<file path="config.mk">
export PLATFORM = ihp-sg13g2
export DESIGN_NAME = tl_a_channel_queue
export DESIGN_NICKNAME = d
export VERILOG_FILES = /design/src/rtl/tl_a_channel_queue.sv
export SDC_FILE = /design/constraint.sdc
export NUM_CORES = 1
export LEC_CHECK = 0
export BUFFER_PORTS_ARGS = -buffer_cell sg13g2_buf_4
export CORE_UTILIZATION = 40
export DETAILED_ROUTE_END_ITERATION = 8
export MAX_ROUTING_LAYER = Metal4
export PLACE_DENSITY = 0.68
export SYNTH_ARGS = -nofsm -noshare
export SYNTH_HDL_FRONTEND = slang
export SYNTH_SLANG_ARGS = --single-unit
</file>
<file path="constraint.sdc">
create_clock -name clock -period 2.4 [get_ports clock]
set_input_delay 0.24 -clock clock [delete_from_list [all_inputs] [get_ports clock]]
set_output_delay 0.24 -clock clock [all_outputs]
set_load 0.1 [all_outputs]
</file>
<file path="src/rtl/tl_a_channel_queue.sv">
// tl_a_channel_queue: parametrised TileLink A-channel FIFO with optional FLOW bypass and PIPE enqueue.
// Define TL_QUEUE_HIGH_WATER_EN to add the hwm / hwm_clr occupancy high-water mark.
module tl_a_channel_queue #(
    parameter int DEPTH    = 4,
    parameter int ADDR_W   = 14,
    parameter int DATA_W   = 64,
    parameter int SOURCE_W = 8,
    parameter int SIZE_W   = 4,
    parameter bit FLOW     = 1'b0,
    parameter bit PIPE     = 1'b0,
    localparam int CNT_W   = $clog2(DEPTH + 1)
) (
    input  logic                  clock,
    input  logic                  reset,
    input  logic                  enq_valid,
    output logic                  enq_ready,
    input  logic [2:0]            enq_opcode,
    input  logic [2:0]            enq_param,
    input  logic [SIZE_W-1:0]     enq_size,
    input  logic [SOURCE_W-1:0]   enq_source,
    input  logic [ADDR_W-1:0]     enq_address,
    input  logic [DATA_W/8-1:0]   enq_mask,
    input  logic [DATA_W-1:0]     enq_data,
    input  logic                  enq_corrupt,
    output logic                  deq_valid,
    input  logic                  deq_ready,
    output logic [2:0]            deq_opcode,
    output logic [2:0]            deq_param,
    output logic [SIZE_W-1:0]     deq_size,
    output logic [SOURCE_W-1:0]   deq_source,
    output logic [ADDR_W-1:0]     deq_address,
    output logic [DATA_W/8-1:0]   deq_mask,
    output logic [DATA_W-1:0]     deq_data,
    output logic                  deq_corrupt,
    output logic [CNT_W-1:0]      count
`ifdef TL_QUEUE_HIGH_WATER_EN
    ,
    output logic [CNT_W-1:0]      hwm,
    input  logic                  hwm_clr
`endif
);
    localparam int PTR_W  = (DEPTH > 1) ? $clog2(DEPTH) : 1;
    localparam int MASK_W = DATA_W / 8;

    typedef struct packed {
        logic [2:0]          opcode;
        logic [2:0]          param;
        logic [SIZE_W-1:0]   size;
        logic [SOURCE_W-1:0] source;
        logic [ADDR_W-1:0]   address;
        logic [MASK_W-1:0]   mask;
        logic [DATA_W-1:0]   data;
        logic                corrupt;
    } entry_t;

    entry_t             mem [DEPTH];
    entry_t             enq_entry;
    entry_t             head;
    logic [PTR_W-1:0]   enq_ptr;
    logic [PTR_W-1:0]   deq_ptr;
    logic               maybe_full;
    logic               ptr_match;
    logic               empty;
    logic               full;
    logic               bypass;
    logic               enq_fire;
    logic               deq_fire;
    logic               do_enq;
    logic               do_deq;
    logic [CNT_W-1:0]   enq_c;
    logic [CNT_W-1:0]   deq_c;

    // Wrap explicitly so non-power-of-2 depths work; DEPTH=1 pins both pointers at 0.
    function automatic logic [PTR_W-1:0] next_ptr(input logic [PTR_W-1:0] p);
        return (p == PTR_W'(DEPTH - 1)) ? '0 : p + PTR_W'(1);
    endfunction

    assign enq_entry = {enq_opcode, enq_param, enq_size, enq_source,
                        enq_address, enq_mask, enq_data, enq_corrupt};

    assign ptr_match = (enq_ptr == deq_ptr);
    assign empty     = ptr_match & ~maybe_full;
    assign full      = ptr_match & maybe_full;
    assign bypass    = FLOW && empty;

    assign enq_ready = ~full | (PIPE && deq_ready);
    assign deq_valid = ~empty | (FLOW && enq_valid);
    assign head      = bypass ? enq_entry : mem[deq_ptr];

    assign {deq_opcode, deq_param, deq_size, deq_source,
            deq_address, deq_mask, deq_data, deq_corrupt} = head;

    assign enq_fire = enq_valid & enq_ready;
    assign deq_fire = deq_valid & deq_ready;
    // A bypassed beat leaves straight through: nothing is stored and no pointer moves.
    assign do_enq   = enq_fire & ~(bypass & deq_ready);
    assign do_deq   = deq_fire & ~empty;

    always_ff @(posedge clock) begin
        if (reset) begin
            enq_ptr    <= '0;
            deq_ptr    <= '0;
            maybe_full <= 1'b0;
        end else begin
            if (do_enq) enq_ptr <= next_ptr(enq_ptr);
            if (do_deq) deq_ptr <= next_ptr(deq_ptr);
            if (do_enq != do_deq) maybe_full <= do_enq;
        end
    end

    always_ff @(posedge clock) begin
        if (do_enq & ~reset) mem[enq_ptr] <= enq_entry;
    end

    assign enq_c = CNT_W'(enq_ptr);
    assign deq_c = CNT_W'(deq_ptr);
    assign count = full             ? CNT_W'(DEPTH) :
                   (enq_c >= deq_c) ? enq_c - deq_c :
                                      enq_c + CNT_W'(DEPTH) - deq_c;

`ifdef TL_QUEUE_HIGH_WATER_EN
    always_ff @(posedge clock) begin
        if (reset)             hwm <= '0;
        else if (hwm_clr)      hwm <= count;
        else if (count > hwm)  hwm <= count;
    end
`endif

endmodule

</file>
# Word-level counts from Yosys, hierarchy flattened
# Memories as Yosys holds them, arrays and structs flattened. A register that Yosys moved wholly into a read port is not among the register bits.
# Cells that the tools add are included.
# totals
register_bits,5
mem_bits_rw,420
input_bits,109
out_inout_bits,110
wordCells,32
memories,1
# mem_list
memory,words,word_bits,rd,rd_clocked_by_memory_dff,write_ports,line_no,rtl
mem,4,105,1,1,1,56,entry_t mem [DEPTH];
# classes
addsub,5
order_cmp,1
n_eq_ne,4
muxes,8
bitwise_logic,10
# ops
cell,count
two-way mux 2 bit,4
bitwise AND 1 bit,6
two-way mux 3 bit,2
adder 2 x 1 -> 2 bit (second input constant),2
== test 2 bit (second input constant),2
inverter 1 bit,4
adder 2 x 3 -> 3 bit (second input constant),1
subtractor 2 x 2 -> 3 bit,1
subtractor 3 x 2 -> 3 bit,1
== test 2 bit,1
greater-or-equal comparator 2 bit,1
two-way mux 1 bit,2
!= test 1 bit,1

# Longest topological paths before layout
# Gate-level depths: netlist of the first run.
# depth
word_depth,7
ltp_mapped,8
ltp_nobuf,5

# Worst setup path before layout of the first run
# No wires, ideal clock.
# synth_timing
kind,reg-to-output
startpoint,register enq_ptr[0]
endpoint,output enq_ready
t_arrival_ps,2753
required_time_ps,2160
setup_slack_ps,-593
stages_incl_launch_ff,5
path_buffers,1
path_cell_list,dfrbpq_1 -> buf_2 -> xor2_1 -> nor3_1 -> inv_1
# synth_between
elab_chain_cells,3
# synth_rtl
item,line_no,rtl
"start, declared",59,logic [PTR_W-1:0] enq_ptr;
"start signal, assigned",105,if (do_enq) enq_ptr <= next_ptr(enq_ptr);
== test 2 bit,81,assign ptr_match = (enq_ptr == deq_ptr);
bitwise AND 1 bit,83,assign full = ptr_match & maybe_full;
inverter 1 bit,86,assign enq_ready = ~full | (PIPE && deq_ready);
"end, declared",16,"output logic enq_ready,"
# Every way passes these cells.

==> report_table.html, run 1 <==
<table>
<tr><th>Metric</th><th>Value</th></tr>
<tr><th colspan="2">Cells and area</th></tr>
<tr><td>Post-synthesis to final-layout area growth</td><td>23.81%</td></tr>
<tr><td>Finished Layout Cells</td><td>1,827</td></tr>
<tr><td>Final instance area</td><td>43,230 um2</td></tr>
<tr><td>Antenna diode count</td><td>0</td></tr>
<tr><td>Most frequent cells in the layout</td><td>sg13g2_dfrbpq_1, sg13g2_tiehi, sg13g2_mux2_1, sg13g2_buf_4, sg13g2_mux4_1</td></tr>
<tr><td>Fraction of final layout cells sized beyond drive strength 1</td><td>17.95%</td></tr>
<tr><td>Fin nets</td><td>1,935</td></tr>
<tr><td>Fillers</td><td>4,467</td></tr>
<tr><th colspan="2">Yosys</th></tr>
<tr><td>Post-Synthesis Cell Area</td><td>34,910 um2</td></tr>
<tr><td>Post-synth cell types</td><td>28</td></tr>
<tr><td>Post-synthesis sequential area ratio</td><td>59.92%</td></tr>
<tr><td>Dominant synthesized flop cell</td><td>sg13g2_dfrbpq_1</td></tr>
<tr><td>Syn Inst Count</td><td>1,077</td></tr>
<tr><td>Total of flip-flops plus latches after synthesis</td><td>427</td></tr>
<tr><td>Synth warnings</td><td>1</td></tr>
<tr><td>Syn avg cell area</td><td>32.42 um2</td></tr>
<tr><th colspan="2">Power</th></tr>
<tr><td>Logic pwr share</td><td>24.2%</td></tr>
<tr><td>Internal power</td><td>18.85 mW</td></tr>
<tr><td>Part of the power in registers</td><td>51.7%</td></tr>
<tr><td>Net switching component of the power</td><td>6.295 mW</td></tr>
<tr><td>Static leakage</td><td>2998 nW</td></tr>
<tr><td>Max IR drop VDD</td><td>5.860 mV</td></tr>
<tr><td>Fraction of power consumed by the clock network</td><td>24.1%</td></tr>
<tr><td>Pwr per Cell Area</td><td>581.8 nW/um2</td></tr>
<tr><td>Switching part of the total power</td><td>25.03%</td></tr>
<tr><th colspan="2">Floorplan</th></tr>
<tr><td>Starting utilization of the core area</td><td>40.70%</td></tr>
<tr><td>Tapcells</td><td>0</td></tr>
<tr><td>Floorplan core area</td><td>85,780 um2</td></tr>
<tr><td>Die Area</td><td>109,200 um2</td></tr>
<tr><td>Die height</td><td>330.4 um</td></tr>
<tr><td>I/O pin count</td><td>219</td></tr>
<tr><td>Number of rows created at floorplan</td><td>77</td></tr>
<tr><td>Horizontal die dimension</td><td>330.4 um</td></tr>
<tr><th colspan="2">Global routing</th></tr>
<tr><td>Via count of the first global-routing pass</td><td>11,870</td></tr>
<tr><td>Global route total overflow</td><td>0</td></tr>
<tr><td>Global-route usage over all layers</td><td>9.667%</td></tr>
<tr><td>Number of antenna violations at the first check in global routing</td><td>0</td></tr>
<tr><td>Pin count of the biggest net entering global routing</td><td>9</td></tr>
<tr><td>First-pass GRT wire length</td><td>89.03 mm</td></tr>
<tr><th colspan="2">Worst setup path</th></tr>
<tr><td>Required time of the worst setup path</td><td>2160 ps</td></tr>
<tr><td>Top delay family on crit path</td><td>buffers and inverters</td></tr>
<tr><td>Buffers &amp; Inverters on Critical Path</td><td>3</td></tr>
<tr><td>Kind of critical path</td><td>reg2out</td></tr>
<tr><td>Critical path data arrival time</td><td>1690 ps</td></tr>
<tr><td>CP max FO</td><td>8</td></tr>
<tr><td>Endpoint class of the critical path</td><td>output pin</td></tr>
<tr><td>Number of cells on the critical path</td><td>4</td></tr>
<tr><td>Maximum cell stage delay along the critical path</td><td>410 ps</td></tr>
<tr><td>Cell with the largest stage delay on the worst path</td><td>sg13g2_dfrbpq_1</td></tr>
<tr><td>Worst Reg-to-Reg Cells</td><td>6</td></tr>
<tr><td>Category of the worst setup path launch point</td><td>register</td></tr>
<tr><td>Cell repeated most along the worst path</td><td>sg13g2_buf_1</td></tr>
<tr><td>Cell breakdown of the critical path</td><td>buf_1, buf_1, mux4_1, buf_4</td></tr>
<tr><th colspan="2">Timing</th></tr>
<tr><td>Hold Vio Cnt, Final</td><td>0</td></tr>
<tr><td>Summed negative setup slack over all endpoints</td><td>0 ps</td></tr>
<tr><td>Clock period minus final worst setup slack</td><td>1930 ps</td></tr>
<tr><td>Ratio of final minimum period to clock period</td><td>80.44%</td></tr>
<tr><td>RSZ-0062 raised after global routing</td><td>no</td></tr>
<tr><td>Fmax</td><td>518.0 MHz</td></tr>
<tr><td>Transition time of the tightest slew-check pin</td><td>430.8 ps</td></tr>
<tr><td>Tightest slew margin relative to the limit</td><td>82.82%</td></tr>
<tr><td>Worst setup skew after layout</td><td>4.796 ps</td></tr>
<tr><td>Max-slew violation count</td><td>0</td></tr>
<tr><td>Slack of the critical path</td><td>469.5 ps</td></tr>
<tr><td>Number of max-fanout violations in the final report</td><td>0</td></tr>
<tr><td>Setup violators final</td><td>0</td></tr>
<tr><th colspan="2">Clocking</th></tr>
<tr><td>Clock latency at the later pin of the worst-skew pair</td><td>280 ps</td></tr>
<tr><td>TritonCTS Sinks</td><td>427</td></tr>
<tr><td>Clock tree buffer depth</td><td>3</td></tr>
<tr><td>Clock input transition at the sequential cells of the worst setup and hold paths</td><td>30 ps</td></tr>
<tr><td>CTS Root Cell</td><td>sg13g2_buf_16</td></tr>
<tr><td>CTS tree</td><td>built</td></tr>
<tr><td>Buffer count from post-CTS setup fixing</td><td>0</td></tr>
<tr><td>Inserted Clock Buffers</td><td>63</td></tr>
<tr><td>Number of buffers added to fix hold violations after cts</td><td>0</td></tr>
<tr><td>Number of resized instances in the post-cts repair step</td><td>0</td></tr>
<tr><td>H-tree levels</td><td>3</td></tr>
<tr><th colspan="2">Drt</th></tr>
<tr><td>Remaining DRCs</td><td>0</td></tr>
<tr><td>Overall via count from detail_route</td><td>10,190</td></tr>
<tr><td>Post-route ant nets</td><td>0</td></tr>
<tr><td>Number of design-rule violations left by the first detailed-router iteration</td><td>267</td></tr>
<tr><td>Final WL</td><td>58.92 mm</td></tr>
<tr><td>Vias per std cell</td><td>5.577</td></tr>
<tr><td>Number of iterations in the first detailed-routing pass</td><td>4</td></tr>
<tr><td>Average wire per cell in the routed design</td><td>32.25 um</td></tr>
<tr><th colspan="2">Worst hold path</th></tr>
<tr><td>Cell depth of the worst hold path</td><td>2</td></tr>
<tr><td>Min-Delay Path Class</td><td>in2reg</td></tr>
<tr><th colspan="2">Placed design</th></tr>
<tr><td>Post-Place Setup Slack</td><td>525.8 ps</td></tr>
<tr><td>Half-perimeter wire length after detailed placement</td><td>44.89 mm</td></tr>
<tr><td>Area after DPL</td><td>40,230 um2</td></tr>
<tr><td>Count of buffers from port buffering</td><td>218</td></tr>
<tr><td>Total instance count after detailed placement</td><td>1,761</td></tr>
<tr><td>Final weighted congestion of routability-driven global placement</td><td>0.6615</td></tr>
<tr><th colspan="2">Outcome</th></tr>
<tr><td>Run status</td><td>completed</td></tr>
<tr><th colspan="2">Run</th></tr>
<tr><td>Max Cap Violations</td><td>0</td></tr>
</table>
[sequential cells by signal, summed over array words and instances (netlist names), named ones only]
signal,count
maybe_full,1
enq_ptr,2
deq_ptr,2
mem,420
[cells by family after synthesis]
family | count (synthesis) | share of synthesized area [%]
muxes | 527 | 33.45
AOI/OAI and AO/OA | 14 | 0.4054
buffers and inverters | 83 | 5.519
other | 1 | 0.02079
DFF | 427 | 59.92
and+or+nand+nor | 22 | 0.5665
xor gates and xnor gates | 3 | 0.1247
[final timing paths]
kind	start	to	slack, ps
worst min-delay path	reset	maybe_full	110
worst max-delay path	register	deq_opcode[1]	470
worst max register to register	enq_ptr[1]	mem[1][57]	580
worst min register to register	mem[1][41]	mem[1][41]	310
[cell usage after synthesis, types with 2 or more instances]
library cell	number	area share (%)
sg13g2_dfrbpq_1	427	60
sg13g2_mux2_1	411	21
sg13g2_mux4_1	105	11
sg13g2_buf_8	25	1.7
sg13g2_buf_16	24	3.1
sg13g2_buf_1	20	0.42
sg13g2_mux2_2	11	0.63
sg13g2_a21oi_1	7	0.18
sg13g2_buf_2	7	0.18
sg13g2_inv_1	6	0.094
sg13g2_nand2_1	5	0.10
sg13g2_nor2_1	5	0.10
sg13g2_o21ai_1	4	0.10
sg13g2_nor3_1	3	0.078
sg13g2_a21oi_2	2	0.083
sg13g2_nor2b_1	2	0.052
sg13g2_xor2_1	2	0.083
[metrics by stage]
| step | total power, mW | hold slack (ps) | util (%) |
|---|---|---|---|
| floorplan | 17.72 | 298.5 | - |
| global placement | 19.14 | 307.9 | 46.90 |
| detailed placement | 19.22 | 309.3 | 46.90 |
| CTS | 25.33 | 70.61 | 50.39 |
| global route | 25.97 | 79.43 | 50.39 |
| finish | 25.15 | 114.0 | 50.39 |
[layout make-up]
class                      count  area (um2)  share of cell area (%)
multi-input combinational    566       12070                   27.92
tie                          427        3099                   7.169
clock buffer                  66        2994                   6.926
inverter                       7       39.92                 0.09234
timing repair buffer         334        4108                   9.503
sequential                   427       20920                   48.39
[per-layer routing]
metal | up-vias | wire length [um] | global-route usage, %
Metal5 | - | 0 | -
Metal4 | 0 | 76 | 0
Metal3 | 21 | 28930 | 12.57
Metal2 | 4601 | 29920 | 15.71
Metal1 | 5568 | - | -
[power by group through the flow]
stage | registers, mW | logic [mW] | clock network [mW]
floorplan | 12.8 | 4.90 | 0
global route | 13.2 | 6.39 | 6.40
CTS | 13.0 | 6.16 | 6.14
global placement | 13.1 | 6.09 | 0
finish | 13.0 | 6.08 | 6.06
detailed placement | 13.1 | 6.11 | 0
[worst reg2reg max path: stages (launching register included)]
cell and delay [ps]:
sg13g2_dfrbpq_1 220, sg13g2_xor2_1 320, sg13g2_nor2_2 140, sg13g2_a21oi_2 270, sg13g2_buf_2 230, sg13g2_buf_1 290, sg13g2_mux2_1 230
No activity file was read; power rests on OpenSTA's default activity.
==> inputs of run 2 (changes only) <==
clock period = 1.9 ns   (was 2.4 ns; I/O delays follow)
==> run 2 against run 1 <==
Clock skew about the same. Combinational power rose by 27%. Sequential power rose by 26%. Hold slack lost 53 ps. Global-route usage is 0.26 points higher. Clock power grew 27%. Core utilization is 0.48 points higher.
==> report_table.html, run 2 (synthesis results as in run 1) <==
<table>
<tr><th>Metric</th><th>Value</th></tr>
<tr><th colspan="2">Timing</th></tr>
<tr><td>Clock period minus final worst setup slack</td><td>1681 ps</td></tr>
<tr><td>Slack of the critical path</td><td>218.7 ps (-250.8 ps)</td></tr>
<tr><td>Summed negative setup slack over all endpoints</td><td>0 ps (unchanged)</td></tr>
<tr><td>Number of max-fanout violations in the final report</td><td>0 (unchanged)</td></tr>
<tr><td>Worst setup skew after layout</td><td>4.762 ps (-0.03406 ps)</td></tr>
<tr><td>Transition time of the tightest slew-check pin</td><td>408.1 ps (-22.72 ps)</td></tr>
<tr><td>RSZ-0062 raised after global routing</td><td>no</td></tr>
<tr><td>Fmax</td><td>594.8 MHz</td></tr>
<tr><td>Ratio of final minimum period to clock period</td><td>88.49%</td></tr>
<tr><td>Hold Vio Cnt, Final</td><td>0 (unchanged)</td></tr>
<tr><td>Setup violators final</td><td>0 (unchanged)</td></tr>
<tr><td>Tightest slew margin relative to the limit</td><td>83.73% (+0.91 points)</td></tr>
<tr><td>Max-slew violation count</td><td>0 (unchanged)</td></tr>
<tr><th colspan="2">Drt</th></tr>
<tr><td>Post-route ant nets</td><td>0 (unchanged)</td></tr>
<tr><td>Number of iterations in the first detailed-routing pass</td><td>4 (unchanged)</td></tr>
<tr><td>Number of design-rule violations left by the first detailed-router iteration</td><td>243 (-9.0%)</td></tr>
<tr><td>Average wire per cell in the routed design</td><td>32.75 um (+1.6%)</td></tr>
<tr><td>Overall via count from detail_route</td><td>10,260 (+0.70%)</td></tr>
<tr><td>Vias per std cell</td><td>5.583 (about the same)</td></tr>
<tr><td>Remaining DRCs</td><td>0 (unchanged)</td></tr>
<tr><td>Final WL</td><td>60.20 mm (+2.2%)</td></tr>
<tr><th colspan="2">Worst setup path</th></tr>
<tr><td>Maximum cell stage delay along the critical path</td><td>370 ps (-40 ps)</td></tr>
<tr><td>Number of cells on the critical path</td><td>4 (unchanged)</td></tr>
<tr><td>Critical path data arrival time</td><td>1490 ps (-200 ps)</td></tr>
<tr><td>Kind of critical path</td><td>reg2out</td></tr>
<tr><td>Required time of the worst setup path</td><td>1710 ps (-450 ps)</td></tr>
<tr><td>Cell breakdown of the critical path</td><td>buf_8, buf_1, mux4_1, buf_4</td></tr>
<tr><td>Buffers &amp; Inverters on Critical Path</td><td>3 (unchanged)</td></tr>
<tr><td>Cell with the largest stage delay on the worst path</td><td>sg13g2_mux4_1</td></tr>
<tr><td>Worst-case register-to-register setup slack</td><td>240 ps (-340 ps)</td></tr>
<tr><td>Category of the worst setup path launch point</td><td>register</td></tr>
<tr><td>Top delay family on crit path</td><td>buffers and inverters</td></tr>
<tr><td>CP max FO</td><td>8 (unchanged)</td></tr>
<tr><td>Startpoint of the worst-slack reg-to-reg timing path</td><td>deq_ptr[1]</td></tr>
<tr><td>Endpoint class of the critical path</td><td>output pin</td></tr>
<tr><td>Reg2Reg Capture Point</td><td>mem[3][89]</td></tr>
<tr><td>Worst Reg-to-Reg Cells</td><td>6 (unchanged)</td></tr>
<tr><th colspan="2">Clocking</th></tr>
<tr><td>Clock latency at the later pin of the worst-skew pair</td><td>290 ps (about the same)</td></tr>
<tr><td>H-tree levels</td><td>3 (unchanged)</td></tr>
<tr><td>Number of resized instances in the post-cts repair step</td><td>0 (unchanged)</td></tr>
<tr><td>Number of buffers added to fix hold violations after cts</td><td>0 (unchanged)</td></tr>
<tr><td>Clock tree buffer depth</td><td>3 (unchanged)</td></tr>
<tr><td>Inserted Clock Buffers</td><td>63 (unchanged)</td></tr>
<tr><td>Buffer count from post-CTS setup fixing</td><td>0 (unchanged)</td></tr>
<tr><td>CTS tree</td><td>built</td></tr>
<tr><td>Clock input transition at the sequential cells of the worst setup and hold paths</td><td>30 ps (about the same)</td></tr>
<tr><td>CTS Root Cell</td><td>sg13g2_buf_16</td></tr>
<tr><td>TritonCTS Sinks</td><td>427 (unchanged)</td></tr>
<tr><th colspan="2">Power</th></tr>
<tr><td>Max IR drop VDD</td><td>13.92 mV (+140%)</td></tr>
<tr><td>Static leakage</td><td>2989 nW (-0.30%)</td></tr>
<tr><td>Pwr per Cell Area</td><td>729.8 nW/um2 (+25%)</td></tr>
<tr><th colspan="2">Worst hold path</th></tr>
<tr><td>Endpoint, Worst Hold</td><td>deq_ptr[0]</td></tr>
<tr><td>Min-Delay Path Class</td><td>in2reg</td></tr>
<tr><td>Cell depth of the worst hold path</td><td>2 (unchanged)</td></tr>
<tr><td>Worst Min Path Start</td><td>reset</td></tr>
<tr><th colspan="2">Placed design</th></tr>
<tr><td>Area after DPL</td><td>40,640 um2 (+1.0%)</td></tr>
<tr><td>Half-perimeter wire length after detailed placement</td><td>45.79 mm (+2.0%)</td></tr>
<tr><td>Final weighted congestion of routability-driven global placement</td><td>0.6505 (-1.7%)</td></tr>
<tr><td>Count of buffers from port buffering</td><td>218 (unchanged)</td></tr>
<tr><td>Post-Place Setup Slack</td><td>140.9 ps (-384.9 ps)</td></tr>
<tr><th colspan="2">Global routing</th></tr>
<tr><td>Number of antenna violations at the first check in global routing</td><td>0 (unchanged)</td></tr>
<tr><td>Via count of the first global-routing pass</td><td>12,080 (+1.7%)</td></tr>
<tr><td>Global route total overflow</td><td>0 (unchanged)</td></tr>
<tr><td>Pin count of the biggest net entering global routing</td><td>9 (unchanged)</td></tr>
<tr><td>First-pass GRT wire length</td><td>91.51 mm (+2.8%)</td></tr>
<tr><td>Global-route usage over all layers</td><td>9.926% (+0.26 points)</td></tr>
<tr><th colspan="2">Floorplan</th></tr>
<tr><td>Starting utilization of the core area</td><td>40.70% (unchanged)</td></tr>
<tr><td>Die Area</td><td>109,200 um2 (unchanged)</td></tr>
<tr><td>I/O pin count</td><td>219 (unchanged)</td></tr>
<tr><td>Number of rows created at floorplan</td><td>77 (unchanged)</td></tr>
<tr><td>Floorplan core area</td><td>85,780 um2 (unchanged)</td></tr>
<tr><td>Tapcells</td><td>0 (unchanged)</td></tr>
<tr><td>Horizontal die dimension</td><td>330.4 um (unchanged)</td></tr>
<tr><td>Die height</td><td>330.4 um (unchanged)</td></tr>
<tr><th colspan="2">Run</th></tr>
<tr><td>Max Cap Violations</td><td>0 (unchanged)</td></tr>
<tr><th colspan="2">Cells and area</th></tr>
<tr><td>Post-synthesis to final-layout area growth</td><td>24.99%</td></tr>
<tr><td>Final core utilization</td><td>50.87% (+0.48 points)</td></tr>
<tr><td>Antenna diode count</td><td>0 (unchanged)</td></tr>
<tr><td>Fin nets</td><td>1,946 (+0.57%)</td></tr>
<tr><td>Final instance area</td><td>43,640 um2 (+0.95%)</td></tr>
<tr><td>Leading registers by flop count</td><td>mem: 420 flops, deq_ptr: 2 flops, enq_ptr: 2 flops</td></tr>
<tr><td>Fraction of final layout cells sized beyond drive strength 1</td><td>19.97% (+2.0 points)</td></tr>
<tr><td>Number of flip-flops in the largest register</td><td>420 (unchanged)</td></tr>
<tr><td>Top reg by flops</td><td>mem</td></tr>
<tr><td>Most frequent cells in the layout</td><td>sg13g2_dfrbpq_1, sg13g2_tiehi, sg13g2_mux2_1, sg13g2_buf_4, sg13g2_mux4_1</td></tr>
<tr><th colspan="2">Outcome</th></tr>
<tr><td>Run status</td><td>completed</td></tr>
</table>
-- run 2: area by class of cell --
| class | instances | area (um2) |
|---|---|---|
| fillers | 4440 | 42140 |
| flip-flops and latches | 427 | 20920 |
| multi-input cells | 566 | 12070 |
| repair buffers | 345 | 4511 |
| tie cells | 427 | 3099 |
| clock buffers | 66 | 2994 |
| inverters | 7 | 47.17 |
-- run 2: worst max path at each step --
stage / from / endpoint / slack [ps]
floorplan: deq_ptr[0] / enq_ready / -80
global placement: enq_ptr[1] / mem[0][68] / 220
detailed placement: deq_ptr[1] / mem[3][89] / 140
CTS: register / deq_data[52] / 90
global route: register / deq_data[52] / 20
finish: register / deq_data[1] / 220
-- run 2: power breakdown --
group	total, mW	switching (mW)	internal [mW]
clock network	7.67	2.62	5.04
logic	7.74	4.51	3.23
registers	16.4	0.859	15.6
total	31.8	7.99	23.9
-- run 2: per-stage QoR --
step	power (mW)	cells	hold slack, ps
3_3_place_gp	24.20	1772	307.6
2_1_floorplan	22.38	1503	298.5
4_1_cts	32.09	1838	20.89
6_report	31.84	1838	61.41
5_1_grt	32.87	1838	28.56
3_5_place_dp	24.34	1772	309.5
-- run 2: per-layer routing --
| metal | track usage [%] | routed length [um] |
|---|---|---|
| Metal2 | 15.93 | 30270 |
| Metal3 | 13.07 | 29800 |
| Metal5 | - | 0 |
| Metal4 | 0.003877 | 127 |
==> inputs of run 3 (changes only) <==
CTS_CLUSTER_SIZE = 7   (was unset)
clock period = 1.76 ns   (was 1.9 ns; I/O delays follow)
==> run 3 against run 2 <==
The run now ends with fanout limit unresolved. Count of clock-buffer cells in the layout grew 15. Clock power rose by 27%. Die area unchanged. Power increased by 13%. Combinational power increased by 8.0%. Core utilization increased by 1.0 points. Non-clock buffer count up 3. Via count up 1.3%. Sequential share of layout area shrank 0.96 points. Global-route usage is essentially flat. Hold slack worse by 21 ps. Critical path type unchanged. Largest cell class unchanged. Highest routed layer unchanged.
==> report_table.html, run 3 (synthesis results as in run 1) <==
<table>
<tr><th>Metric</th><th>Value</th></tr>
<tr><th colspan="2">Cells and area</th></tr>
<tr><td>Top reg by flops</td><td>mem</td></tr>
<tr><td>Antenna diode count</td><td>0 (unchanged)</td></tr>
<tr><td>Leading registers by flop count</td><td>mem: 420 flops, deq_ptr: 2 flops, enq_ptr: 2 flops</td></tr>
<tr><td>Fraction of final layout cells sized beyond drive strength 1</td><td>21.28% (+1.3 points)</td></tr>
<tr><td>Most frequent cells in the layout</td><td>sg13g2_tiehi, sg13g2_dfrbpq_1, sg13g2_mux2_1, sg13g2_buf_4, sg13g2_mux4_1</td></tr>
<tr><td>Fin nets</td><td>1,964 (+0.92%)</td></tr>
<tr><td>Finished Layout Cells</td><td>1,856 (+0.98%)</td></tr>
<tr><td>Number of flip-flops in the largest register</td><td>420 (unchanged)</td></tr>
<tr><td>Most common library cell in the layout ignoring fill and taps</td><td>sg13g2_tiehi</td></tr>
<tr><td>Post-synthesis to final-layout area growth</td><td>27.56%</td></tr>
<tr><td>Final instance area</td><td>44,530 um2 (+2.1%)</td></tr>
<tr><th colspan="2">Worst setup path</th></tr>
<tr><td>Category of the worst setup path launch point</td><td>register</td></tr>
<tr><td>Required time of the worst setup path</td><td>1580 ps (-130 ps)</td></tr>
<tr><td>Endpoint class of the critical path</td><td>output pin</td></tr>
<tr><td>Critical path data arrival time</td><td>1440 ps (-50 ps)</td></tr>
<tr><td>Maximum cell stage delay along the critical path</td><td>270 ps (-100 ps)</td></tr>
<tr><td>Kind of critical path</td><td>reg2out</td></tr>
<tr><td>Cell with the largest stage delay on the worst path</td><td>sg13g2_mux4_1</td></tr>
<tr><td>CP max FO</td><td>8 (unchanged)</td></tr>
<tr><td>Cell breakdown of the critical path</td><td>buf_8, buf_2, buf_4, mux4_1, buf_4</td></tr>
<tr><td>Top delay family on crit path</td><td>buffers and inverters</td></tr>
<tr><td>Startpoint of the worst-slack reg-to-reg timing path</td><td>deq_ptr[1]</td></tr>
<tr><td>Buffers &amp; Inverters on Critical Path</td><td>4 (+1)</td></tr>
<tr><td>Cell repeated most along the worst path</td><td>sg13g2_buf_4</td></tr>
<tr><th colspan="2">Power</th></tr>
<tr><td>Switching part of the total power</td><td>24.70% (-0.39 points)</td></tr>
<tr><td>Logic pwr share</td><td>23.3% (-1.0 points)</td></tr>
<tr><td>Static leakage</td><td>2955 nW (-1.1%)</td></tr>
<tr><td>Part of the power in registers</td><td>49.5% (-2.1 points)</td></tr>
<tr><td>Total Power Consumption</td><td>35.86 mW (+13%)</td></tr>
<tr><td>Internal power</td><td>27.00 mW (+13%)</td></tr>
<tr><td>Max IR drop VDD</td><td>21.45 mV (+54%)</td></tr>
<tr><td>Pwr per Cell Area</td><td>805.2 nW/um2 (+10%)</td></tr>
<tr><td>Fraction of power consumed by the clock network</td><td>27.1% (+3.0 points)</td></tr>
<tr><td>Net switching component of the power</td><td>8.856 mW (+11%)</td></tr>
<tr><th colspan="2">Timing</th></tr>
<tr><td>Tightest slew margin relative to the limit</td><td>83.03% (-0.70 points)</td></tr>
<tr><td>RSZ-0062 raised after global routing</td><td>no</td></tr>
<tr><td>Fmax</td><td>617.7 MHz</td></tr>
<tr><td>Ratio of final minimum period to clock period</td><td>91.98%</td></tr>
<tr><td>Slack of the critical path</td><td>141.2 ps (-77.49 ps)</td></tr>
<tr><td>Worst setup skew after layout</td><td>6.213 ps (+1.451 ps)</td></tr>
<tr><td>Summed negative setup slack over all endpoints</td><td>0 ps (unchanged)</td></tr>
<tr><td>Transition time of the tightest slew-check pin</td><td>425.5 ps (+17.43 ps)</td></tr>
<tr><td>Hold Vio Cnt, Final</td><td>0 (unchanged)</td></tr>
<tr><td>Clock period minus final worst setup slack</td><td>1619 ps</td></tr>
<tr><td>Number of max-fanout violations in the final report</td><td>1 (+1)</td></tr>
<tr><td>Max-slew violation count</td><td>0 (unchanged)</td></tr>
<tr><td>Setup violators final</td><td>0 (unchanged)</td></tr>
<tr><th colspan="2">Clocking</th></tr>
<tr><td>CTS tree</td><td>built</td></tr>
<tr><td>Inserted Clock Buffers</td><td>78 (+24%)</td></tr>
<tr><td>Clock tree buffer depth</td><td>3 (unchanged)</td></tr>
<tr><td>Clock latency at the later pin of the worst-skew pair</td><td>320 ps (+30 ps)</td></tr>
<tr><td>CTS Root Cell</td><td>sg13g2_buf_16</td></tr>
<tr><td>Clock input transition at the sequential cells of the worst setup and hold paths</td><td>20 ps (about the same)</td></tr>
<tr><td>Buffer count from post-CTS setup fixing</td><td>0 (unchanged)</td></tr>
<tr><td>TritonCTS Sinks</td><td>427 (unchanged)</td></tr>
<tr><td>H-tree levels</td><td>4 (+1)</td></tr>
<tr><th colspan="2">Drt</th></tr>
<tr><td>Overall via count from detail_route</td><td>10,390 (+1.3%)</td></tr>
<tr><td>Remaining DRCs</td><td>0 (unchanged)</td></tr>
<tr><td>Total length of routed Metal3 wires</td><td>28.81 mm (-3.3%)</td></tr>
<tr><td>Number of design-rule violations left by the first detailed-router iteration</td><td>376 (+55%)</td></tr>
<tr><td>Metal2 routed wirelength after detailed routing</td><td>31.22 mm (+3.1%)</td></tr>
<tr><td>Final WL</td><td>60.12 mm (-0.13%)</td></tr>
<tr><td>Vias per std cell</td><td>5.598 (+0.28%)</td></tr>
<tr><td>Number of iterations in the first detailed-routing pass</td><td>4 (unchanged)</td></tr>
<tr><td>Average wire per cell in the routed design</td><td>32.39 um (-1.1%)</td></tr>
<tr><td>Post-route ant nets</td><td>0 (unchanged)</td></tr>
<tr><td>Metal4 wirelength from detailed routing</td><td>95 um (-25%)</td></tr>
<tr><th colspan="2">Placed design</th></tr>
<tr><td>Area after DPL</td><td>40,830 um2 (+0.47%)</td></tr>
<tr><td>Post-Place Setup Slack</td><td>145.6 ps (+4.701 ps)</td></tr>
<tr><td>Final weighted congestion of routability-driven global placement</td><td>0.6314 (-2.9%)</td></tr>
<tr><td>Count of buffers from port buffering</td><td>218 (unchanged)</td></tr>
<tr><td>Total instance count after detailed placement</td><td>1,774 (+0.11%)</td></tr>
<tr><td>Half-perimeter wire length after detailed placement</td><td>45.59 mm (-0.44%)</td></tr>
<tr><th colspan="2">Outcome</th></tr>
<tr><td>Failing checks</td><td>fanout limit</td></tr>
<tr><td>Run status</td><td>complete, but fails checks</td></tr>
<tr><th colspan="2">Worst hold path</th></tr>
<tr><td>Min-Delay Path Class</td><td>in2reg</td></tr>
<tr><td>Worst Min Path Start</td><td>enq_valid</td></tr>
<tr><th colspan="2">Floorplan</th></tr>
<tr><td>Die Area</td><td>109,200 um2 (unchanged)</td></tr>
<tr><td>Horizontal die dimension</td><td>330.4 um (unchanged)</td></tr>
<tr><td>Tapcells</td><td>0 (unchanged)</td></tr>
<tr><td>I/O pin count</td><td>219 (unchanged)</td></tr>
<tr><td>Starting utilization of the core area</td><td>40.70% (unchanged)</td></tr>
<tr><td>Die height</td><td>330.4 um (unchanged)</td></tr>
<tr><td>Floorplan core area</td><td>85,780 um2 (unchanged)</td></tr>
<tr><td>Number of rows created at floorplan</td><td>77 (unchanged)</td></tr>
<tr><th colspan="2">Run</th></tr>
<tr><td>Max Cap Violations</td><td>0 (unchanged)</td></tr>
<tr><th colspan="2">Global routing</th></tr>
<tr><td>Via count of the first global-routing pass</td><td>12,150 (+0.65%)</td></tr>
<tr><td>Global route total overflow</td><td>0 (unchanged)</td></tr>
<tr><td>Global-route usage over all layers</td><td>9.966% (+0.041 points)</td></tr>
<tr><td>Number of antenna violations at the first check in global routing</td><td>0 (unchanged)</td></tr>
<tr><td>First-pass GRT wire length</td><td>91.35 mm (-0.18%)</td></tr>
<tr><td>Pin count of the biggest net entering global routing</td><td>17 (+8)</td></tr>
</table>
run 3: power by group through the flow:
stage                     combinational (mW)  clock, mW  sequential [mW]
after global routing                    8.79       10.2             18.0
after floorplan                         6.69          0             17.5
final                                   8.36       9.73             17.8
after global placement                  8.36          0             17.8
after detailed placement                8.41          0             17.9
after CTS                               8.47       9.87             17.8
run 3: area by class of cell:
type                       instances  area [um2]
clock buffer                      81        3674
fill                            4372       41250
inverter                           7       50.80
multi-input combinational        566       12070
sequential                       427       20920
tie                              427        3099
timing repair buffer             348        4721
run 3: worst paths after layout:
check,endpoint,cells after the start,slack [ps]
worst max register to register,mem[0][66],7,160
worst min register to register,mem[2][40],1,310
worst max-delay path,deq_mask[6],5,140
worst min-delay path,enq_ptr[0],2,40
run 3: repair_timing:
item / 4_1_cts / 5_1_grt
gates resized for setup: 3 / 1
hold endpoints to repair: 4 / 0
endpoints found under the setup margin: 20 / 11
hold buffers: 1 / 0
run 3: through the flow:
stage               hold WS (ps)  utilization (%)
finish                     40.62            51.92
global route               3.344            51.92
CTS                        1.483            51.91
detailed placement         309.2            47.60
global placement           307.7            47.60
floorplan                  298.5                -
run 3: per-layer routing:
metal   part of all wire (%)  vias to the layer above  global-route usage, %
Metal5                     0                        -                      -
Metal4                  0.16                        0                      0
Metal3                    48                       29                  12.61
Metal2                    52                     4739                  16.64
Metal1                     -                     5622                      -
